**src/rtl/snake_input_ctrl.sv**
```systemverilog
// snake_input_ctrl: player-input front end for the snake game.
//   Syncs and debounces four direction buttons, rejects illegal turns, and
//   emits the one-hot direction and the periodic move tick.
//   i_Clk, i_Rst_n            clock, async active-low reset
//   i_Btn[3:0]                raw buttons {DOWN, UP, LEFT, RIGHT}, 1 = pressed
//   i_Enable, i_Kill          game enable and kill levels
//   o_Direction[3:0]          one-hot direction, 0000 = still
//   o_SnakeTick               one-cycle move strobe
//   o_Pending                 a turn is queued for the next tick
module snake_input_ctrl #(
  parameter int unsigned c_DEBOUNCE_CYCLES = 250000,
  parameter int unsigned c_DEBOUNCE_W      = 18,
  parameter int unsigned c_TICK_CYCLES     = 6250000,
  parameter int unsigned c_TICK_W          = 23
) (
  input  logic       i_Clk,
  input  logic       i_Rst_n,
  input  logic [3:0] i_Btn,
  input  logic       i_Enable,
  input  logic       i_Kill,
  output logic [3:0] o_Direction,
  output logic       o_SnakeTick,
  output logic       o_Pending
);
  typedef enum logic [1:0] {IDLE, RUN, DEAD} state_t;
  logic [1:0] rst_sync_q, rst_sync_d;
  logic rst_n;
  logic [3:0] sync1_q, sync1_d, sync2_q, sync2_d, stable_q, stable_d;
  logic [c_DEBOUNCE_W-1:0] db_cnt_q [4];
  logic [c_DEBOUNCE_W-1:0] db_cnt_d [4];
  state_t state_q, state_d;
  logic [c_TICK_W-1:0] tick_cnt_q, tick_cnt_d;
  logic [3:0] dir_q, dir_d, pend_dir_q, pend_dir_d, press, sel, opp;
  logic pend_q, pend_d, tick_q, tick_d, wrap, accept;
  // Reset asserts asynchronously but is released on a clock edge.
  always_comb rst_sync_d = {rst_sync_q[0], 1'b1};
  always_ff @(posedge i_Clk or negedge i_Rst_n)
    if (!i_Rst_n) rst_sync_q <= '0;
    else rst_sync_q <= rst_sync_d;
  assign rst_n = rst_sync_q[1];
  always_comb begin
    sync1_d = i_Btn;
    sync2_d = sync1_q;
    for (int b = 0; b < 4; b++) begin
      stable_d[b] = stable_q[b];
      db_cnt_d[b] = '0;
      if (sync2_q[b] != stable_q[b]) begin
        if (db_cnt_q[b] == c_DEBOUNCE_W'(c_DEBOUNCE_CYCLES - 1)) stable_d[b] = ~stable_q[b];
        else db_cnt_d[b] = db_cnt_q[b] + 1'b1;
      end
    end
  end
  // Press pulse is the cycle whose edge raises the stable level; releases are ignored.
  assign press = stable_d & ~stable_q;
  assign sel = press[0] ? 4'b0001 : press[1] ? 4'b0010 : press[2] ? 4'b0100 : press[3] ? 4'b1000 : 4'b0000;
  always_comb begin
    state_d    = state_q;
    tick_cnt_d = tick_cnt_q;
    dir_d      = dir_q;
    pend_d     = pend_q;
    pend_dir_d = pend_dir_q;
    tick_d     = 1'b0;
    opp        = 4'b0000;
    accept     = 1'b0;
    wrap       = tick_cnt_q == c_TICK_W'(c_TICK_CYCLES - 1);
    case (state_q)
      IDLE: if (i_Enable && sel != 4'b0000) begin
        dir_d      = sel;
        tick_cnt_d = '0;
        state_d    = RUN;
      end
      RUN: if (i_Kill || !i_Enable) begin
        state_d    = i_Kill ? DEAD : IDLE;
        dir_d      = 4'b0000;
        pend_d     = 1'b0;
        tick_cnt_d = '0;
      end else begin
        tick_cnt_d = wrap ? '0 : tick_cnt_q + 1'b1;
        if (wrap) begin
          tick_d = 1'b1;
          pend_d = 1'b0;
          if (pend_q) dir_d = pend_dir_q;
        end
        // Judge the press against the direction visible after this edge.
        opp    = {dir_d[2], dir_d[3], dir_d[0], dir_d[1]};
        accept = sel != 4'b0000 && sel != dir_d && sel != opp;
        if (accept) begin
          pend_d     = 1'b1;
          pend_dir_d = sel;
        end
      end
      DEAD: begin
        dir_d  = 4'b0000;
        pend_d = 1'b0;
        if (!i_Enable) state_d = IDLE;
      end
      default: state_d = IDLE;
    endcase
  end
  always_ff @(posedge i_Clk or negedge rst_n)
    if (!rst_n) begin
      sync1_q    <= '0;
      sync2_q    <= '0;
      stable_q   <= '0;
      for (int b = 0; b < 4; b++) db_cnt_q[b] <= '0;
      state_q    <= IDLE;
      tick_cnt_q <= '0;
      dir_q      <= '0;
      pend_dir_q <= '0;
      pend_q     <= 1'b0;
      tick_q     <= 1'b0;
    end else begin
      sync1_q    <= sync1_d;
      sync2_q    <= sync2_d;
      stable_q   <= stable_d;
      for (int b = 0; b < 4; b++) db_cnt_q[b] <= db_cnt_d[b];
      state_q    <= state_d;
      tick_cnt_q <= tick_cnt_d;
      dir_q      <= dir_d;
      pend_dir_q <= pend_dir_d;
      pend_q     <= pend_d;
      tick_q     <= tick_d;
    end
  assign o_Direction = dir_q;
  assign o_SnakeTick = tick_q;
  assign o_Pending   = pend_q;
endmodule

```
**config.mk**
```make
export PLATFORM = asap7
export DESIGN_NAME = snake_input_ctrl
export DESIGN_NICKNAME = d
export VERILOG_FILES = /design/src/rtl/snake_input_ctrl.sv
export SDC_FILE = /design/constraint.sdc
export NUM_CORES = 1
export LEC_CHECK = 0
export BUFFER_PORTS_ARGS = -buffer_cell BUFx4_ASAP7_75t_R
export CAP_MARGIN = 20
export CORE_ASPECT_RATIO = 1.1
export CORE_UTILIZATION = 40
export CORNER = TC
export DETAILED_ROUTE_END_ITERATION = 10
export PLACE_DENSITY = 0.57
export REMOVE_ABC_BUFFERS = 1
export SLEW_MARGIN = 0
export SYNTH_ARGS = -nofsm -noshare
export SYNTH_HDL_FRONTEND = slang
export SYNTH_SLANG_ARGS = --single-unit
```
**constraint.sdc**
```tcl
# times in ps, capacitances in fF
create_clock -name i_Clk -period 490 [get_ports i_Clk]
set_clock_uncertainty 10 [all_clocks]
set_input_delay 98 -clock i_Clk [delete_from_list [all_inputs] [get_ports i_Clk]]
set_output_delay 98 -clock i_Clk [all_outputs]
set_load 5 [all_outputs]
```
==> results of run 1 <==
cells in the final DEF, fill, tap and decap left out, types with 14 or more instances in the layout:
| cell | instances |
|---|---|
| OAI21x1 | 19 |
| OR4x1 | 30 |
| XNOR2x2 | 16 |
| NAND2x1 | 70 |
| BUFx10 | 18 |
| DFFASRHQNx1 | 121 |
| AND3x1 | 72 |
| TIEHIx1 | 122 |
| INVx1 | 61 |
| BUFx4 | 14 |
| AND2x2 | 24 |
| OR5x1 | 23 |
| OR2x2 | 28 |
| OR3x1 | 43 |
| XOR2x2 | 25 |
state kept, by name (all words and copies together) (netlist names):
name and count:
db_cnt_q 72, tick_cnt_q 23, o_Direction 4, pend_dir_q 4, stable_q 4, sync1_q 4, sync2_q 4, rst_sync_q 2
state_q 2, o_Pending 1, o_SnakeTick 1
synthesized netlist by cell type (all sizes together):
master       n
XOR2        25
OA33         1
OR4         31
BUF         15
NOR3         5
OA21         6
NAND3        3
OA31         4
AND5         1
OR2         28
OAI21       19
INV         62
AO32         2
NAND2       70
AND2        25
AO22         1
AND3        76
DFFASRHQN  121
OA22         2
OR5         23
AOI21        7
TIEHI        1
AO21         9
XNOR2       16
AND4        11
NOR2         7
AO31         3
OR3         43
OA211        4
metrics by stage:
step,std cells,util [%],hold WS [ps]
global placement,868,44.7,37.0
detailed placement,868,44.7,37.6
floorplan,727,-,36.6
global route,901,46.8,5.15
CTS,901,46.8,9.86
finish,901,46.8,12.7
power by group through the flow:
stage               Sequential [mW]  Combinational, mW  Clock, mW
floorplan                     0.184             0.0333          0
global placement              0.184             0.0422          0
detailed placement            0.184             0.0427          0
CTS                           0.180             0.0429      0.306
global route                  0.180             0.0458      0.318
finish                        0.180             0.0429      0.301
cell families after synthesis:
kind of cell           share of synthesized area [%]
AND/OR/NAND/NOR                                 32.2
buffers and inverters                           4.19
flip-flops                                      48.8
XOR/XNOR                                        7.00
other                                         0.0465
AO/OA/AOI/OAI                                   7.74
what timing repair did:
item                      CTS  global route
setup buffers               0             0
hold buffers                1             0
hold endpoints to repair    2             0
routing by layer:
| metal | vias up | share of wire, % | GRT usage [%] |
|---|---|---|---|
| M1 | 2334 | - | - |
| M2 | 3511 | 42 | 15.9 |
| M3 | 199 | 51 | 13.7 |
| M4 | 24 | 5.0 | 1.89 |
| M5 | 0 | 1.8 | 1.81 |
| M6 | 0 | 0 | 0 |
| M7 | - | 0 | 0 |
final cells by class:
| cell class | instances | area [um^2] | share of cell area (%) |
|---|---|---|---|
| Inverter | 62 | 2.74 | 2.52 |
| Clock buffer | 22 | 4.07 | 3.74 |
| Tap cell | 118 | 3.44 | 3.16 |
| Clock inverter | 10 | 0.816 | 0.750 |
| Tie cell | 122 | 5.34 | 4.90 |
| Sequential cell | 121 | 45.9 | 42.2 |
| Timing Repair Buffer | 24 | 2.39 | 2.20 |
| Multi-Input combinational cell | 422 | 44.1 | 40.6 |
path summary, 6_finish.rpt:
kind / endpoint / depth (start not counted) / startpoint
max: db_cnt_q[35] / 8 / db_cnt_q[18]
min: rst_sync_q[1] / 2 / i_Rst_n
max reg2reg: db_cnt_q[35] / 8 / db_cnt_q[18]
min reg2reg: sync2_q[0] / 1 / sync1_q[0]
max in group asynchronous: tick_cnt_q[8] / 2 / rst_sync_q[1]
min in group i_Clk: sync1_q[2] / 1 / i_Btn[2]
==> flow_metrics.env, run 1 <==
export IMPL_synthToLayoutAreaGrowth_pct=15.8
export IMPL_drt_total_wl_um=1590
export IMPL_crit_path_end_kind="register"
export IMPL_p_sw_uw=154
export IMPL_num_rows=59
export IMPL_critPathMaxStageDelay_ps=79
export IMPL_drv_slew=0
export IMPL_p_sw_share_pct=29.5
export IMPL_dr_pass1_iters=3
export IMPL_clk_latency_ps=83
export IMPL_clk_pin_slew_ps=15
export IMPL_place_ws_ps=32.0
export IMPL_grt_pass1_wl_um=2710
export IMPL_path_max_fanout=6
export IMPL_wl_m4_um=79
export IMPL_cts_sinks=121
export IMPL_power_frac_clock_pct=57.4
export IMPL_critical_path_class="reg2reg"
export IMPL_dpl_hpwl_um=1130
export IMPL_path_delay_family="simple AND/OR/NAND/NOR gates"
export IMPL_cts_htree_levels=4
export IMPL_cts_buffers_inserted=17
export IMPL_fin_crit_sh_pct=94.3
export IMPL_diodes=0
export IMPL_routabilityCongestion=0.560
export IMPL_cp_num_buf_inv=0
export IMPL_r2r_slack_ps=28
export IMPL_totalNegativeSetupSlack_ps=0
export IMPL_finalWorstSetupSlack_ps=27.8
export IMPL_irDropWorstVdd_v=0.00188
export IMPL_num_vias=6068
export IMPL_pwr_share_seq_pct=34.4
export IMPL_io_buffers=13
export IMPL_start_util_pct=40.5
export IMPL_hold_viol_final=0
export IMPL_overflow=0
export IMPL_ant_nets=0
export IMPL_ys_top_cells_by_area="DFFASRHQNx1, AND3x1, NAND2x1"
export IMPL_grt_pass1_vias=5789
export IMPL_grt_use_total_pct=6.79
export IMPL_post_dp_cell_area_um2=104
export IMPL_powerDensity_nw_per_um2=4810
export IMPL_total_power_uw=524
export IMPL_p_int_uw=369
export IMPL_coreArea_um2=232
export IMPL_ios=14
export IMPL_syn_area_per_cell_um2=0.151
export IMPL_fillers=1210
export IMPL_hold_class="in2async"
export IMPL_root_buffer="BUFx4"
export IMPL_die_w_um=16.6
export IMPL_setup_violations=0
export IMPL_tightest_slew_ps=213
export IMPL_synth_top_area_cell="DFFASRHQNx1"
export IMPL_power_leakage_nw=76.7
export IMPL_fmax_mhz=2160
export IMPL_synth_cells=621
export IMPL_required_ps=543
export IMPL_rsz0062_at_grt="false"
export IMPL_grt_max_degree=65
export IMPL_synth_top_area_share_pct=48.8
export IMPL_fin_crit_ps=462
export IMPL_m3_length_um=806
export IMPL_combPwrFrac_pct=8.2
export IMPL_final_nets=778
export IMPL_wire_per_inst_um=1.76
export IMPL_outcome="finished clean"
export IMPL_drive_gt1_share_pct=22.6
export IMPL_drt_initial_drc_count=143
export IMPL_die_area_um2=300
export IMPL_crit_slowest_cell="DFFASRHQNx1"
export IMPL_fp_dieH_um=18.1
export IMPL_path_cells="OR5x1 > OR5x1 > OR3x1 > OR3x1 > OR3x1 > OR3x1 > XOR2x2 > AND2x2"
export IMPL_synth_warnings=1
export IMPL_cpMostUsedCell="OR3x1"
export IMPL_vias_per_cell=6.73
export IMPL_stdcell_area_um2=109
export IMPL_start_kind="register"
export IMPL_m2_length_um=672
export IMPL_drv_cap=0
export IMPL_ys_seq_area_share_pct=48.8
export IMPL_cts_resized=0
export IMPL_worst_endpoint_arrival_ps=516
export IMPL_synth_cell_area_um2=94.0
export IMPL_cts_tree="built"
export IMPL_clockBufferDepth=2
export IMPL_ys_seq_elements=121
export IMPL_synth_cell_types=35
export IMPL_drc=0
export IMPL_slew_headroom_pct=33.3
Power figures use the tool's default switching activity.
==> run 2: changes to the inputs <==
--- a/config.mk
+++ b/config.mk
@@ -7,7 +7,7 @@
 export LEC_CHECK = 0
 export BUFFER_PORTS_ARGS = -buffer_cell BUFx4_ASAP7_75t_R
 export CAP_MARGIN = 20
-export CORE_ASPECT_RATIO = 1.1
+export CORE_ASPECT_RATIO = 0.9
 export CORE_UTILIZATION = 40
 export CORNER = TC
 export DETAILED_ROUTE_END_ITERATION = 10
==> flow_metrics.env, run 2 (synthesis results as in run 1) <==
export IMPL_regMostFlops="db_cnt_q"
export IMPL_fp_dieH_um=16.5
export IMPL_dpl_hpwl_um=1150
export IMPL_slew_headroom_pct=23.3
export IMPL_num_rows=53
export IMPL_coreArea_um2=230
export IMPL_cts_buffers_inserted=17
export IMPL_cts_resized=0
export IMPL_ios=14
export IMPL_die_area_um2=300
export IMPL_largest_register_ffs=72
export IMPL_layout_cells_non_filler=886
export IMPL_final_cell_mix="TIEHIx1, DFFASRHQNx1, AND3x1, NAND2x1, INVx1"
export IMPL_post_dp_cell_area_um2=103
export IMPL_critical_path_class="reg2reg"
export IMPL_ant_nets=0
export IMPL_setup_violations=0
export IMPL_rr_worst_depth=8
export IMPL_required_ps=544
export IMPL_grt_pass1_vias=5472
export IMPL_cts_tree="built"
export IMPL_fmax_mhz=2170
export IMPL_crit_slowest_cell="DFFASRHQNx1"
export IMPL_dr_pass1_iters=4
export IMPL_start_kind="register"
export IMPL_totalNegativeSetupSlack_ps=0
export IMPL_drv_slew=0
export IMPL_num_vias=6039
export IMPL_final_common_cell="TIEHIx1"
export IMPL_total_power_uw=546
export IMPL_critPathMaxStageDelay_ps=76
export IMPL_place_ws_ps=36.7
export IMPL_timing_rr_end="db_cnt_q[16]"
export IMPL_grt_use_total_pct=6.59
export IMPL_power_leakage_nw=76.7
export IMPL_drt_initial_drc_count=138
export IMPL_final_util_pct=47.1
export IMPL_start_util_pct=40.8
export IMPL_overflow=0
export IMPL_routabilityCongestion=0.554
export IMPL_vias_per_cell=6.82
export IMPL_r2r_start="db_cnt_q[1]"
export IMPL_crit_path_end_kind="register"
export IMPL_diodes=0
export IMPL_drc=0
export IMPL_irDropWorstVdd_v=0.00306
export IMPL_path_cells="OR5x1 > OR3x1 > OR4x1 > OR3x1 > OR3x1 > OR3x1 > XOR2x2 > AND2x2"
export IMPL_r2r_slack_ps=29
export IMPL_top_regs="db_cnt_q (72), tick_cnt_q (23)"
export IMPL_fin_crit_ps=461
export IMPL_tightest_slew_ps=245
export IMPL_synthToLayoutAreaGrowth_pct=15.4
export IMPL_final_nets=775
export IMPL_io_buffers=13
export IMPL_cts_htree_levels=4
export IMPL_clockBufferDepth=2
export IMPL_drv_cap=0
export IMPL_drt_total_wl_um=1590
export IMPL_root_buffer="BUFx4"
export IMPL_die_w_um=18.2
export IMPL_outcome="finished clean"
export IMPL_hold_class="in2async"
export IMPL_dp_cells=853
export IMPL_wire_per_inst_um=1.80
export IMPL_powerDensity_nw_per_um2=5030
export IMPL_drive_gt1_share_pct=22.3
export IMPL_finalWorstSetupSlack_ps=29.2
export IMPL_path_max_fanout=5
export IMPL_fin_crit_sh_pct=94.0
export IMPL_cpMostUsedCell="OR3x1"
export IMPL_cts_sinks=121
export IMPL_worst_endpoint_arrival_ps=515
export IMPL_clk_pin_slew_ps=15
export IMPL_grt_pass1_wl_um=2630
export IMPL_clk_latency_ps=84
export IMPL_worst_hold_slack_ps=11.6
export IMPL_grt_max_degree=70
export IMPL_stdcell_area_um2=108
export IMPL_hold_viol_final=0
export IMPL_rsz0062_at_grt="false"
-- run 2: cell count changes in the layout (fill, tap and decap cells not counted) --
cell and change:
INVx4 +1, BUFx2 -1, BUFx10 +2, INVx5 -2, INVx6 +1, BUFx3 -2
INVx3 -2
-- run 2: layout make-up --
class	instances	area, um^2
tie cells	122	5.34
inverters	62	2.74
flip-flops and latches	121	45.9
multi-input cells	422	44.1
repair buffers	21	2.01
clock inverters	8	0.671
well taps	106	3.09
clock buffers	24	4.61
fillers	1167	122
-- run 2: critical path, delay by kind of cell, from the launching register on --
| family | cells | cell delay, ps |
|---|---|---|
| and+or+nand+nor | 7 | 314 |
| DFF | 1 | 76 |
| xor gates and xnor gates | 1 | 38 |
-- run 2: routing by layer --
layer,track usage (%),routed length [um],up-vias
M1,-,-,2328
M6,0,0,0
M4,1.97,95,21
M2,16.8,707,3485
M5,1.61,22,0
M7,0,0,-
M3,12.2,766,205
-- run 2: how the worst max path moves through the flow --
stage / start / endpoint / cells after the start / slack, ps
6_report: db_cnt_q[1] / db_cnt_q[16] / 8 / 29
3_5_place_dp: db_cnt_q[1] / db_cnt_q[16] / 8 / 37
3_3_place_gp: db_cnt_q[1] / db_cnt_q[16] / 8 / 41
2_1_floorplan: db_cnt_q[54] / tick_cnt_q[16] / 8 / 19
4_1_cts: db_cnt_q[1] / db_cnt_q[16] / 8 / 31
5_1_grt: db_cnt_q[1] / db_cnt_q[16] / 8 / 19
-- run 2: timing repair --
item	CTS	global route
setup buffers	0	0
hold buffers	1	0
endpoints found under the hold margin	2	0
-- run 2: power by group --
group	switching (mW)	total (mW)	internal (mW)	leakage (nW)
clock	0.125	0.324	0.199	7.57
combinational	0.0252	0.0409	0.0157	51.4
sequential	0.00501	0.181	0.176	17.7
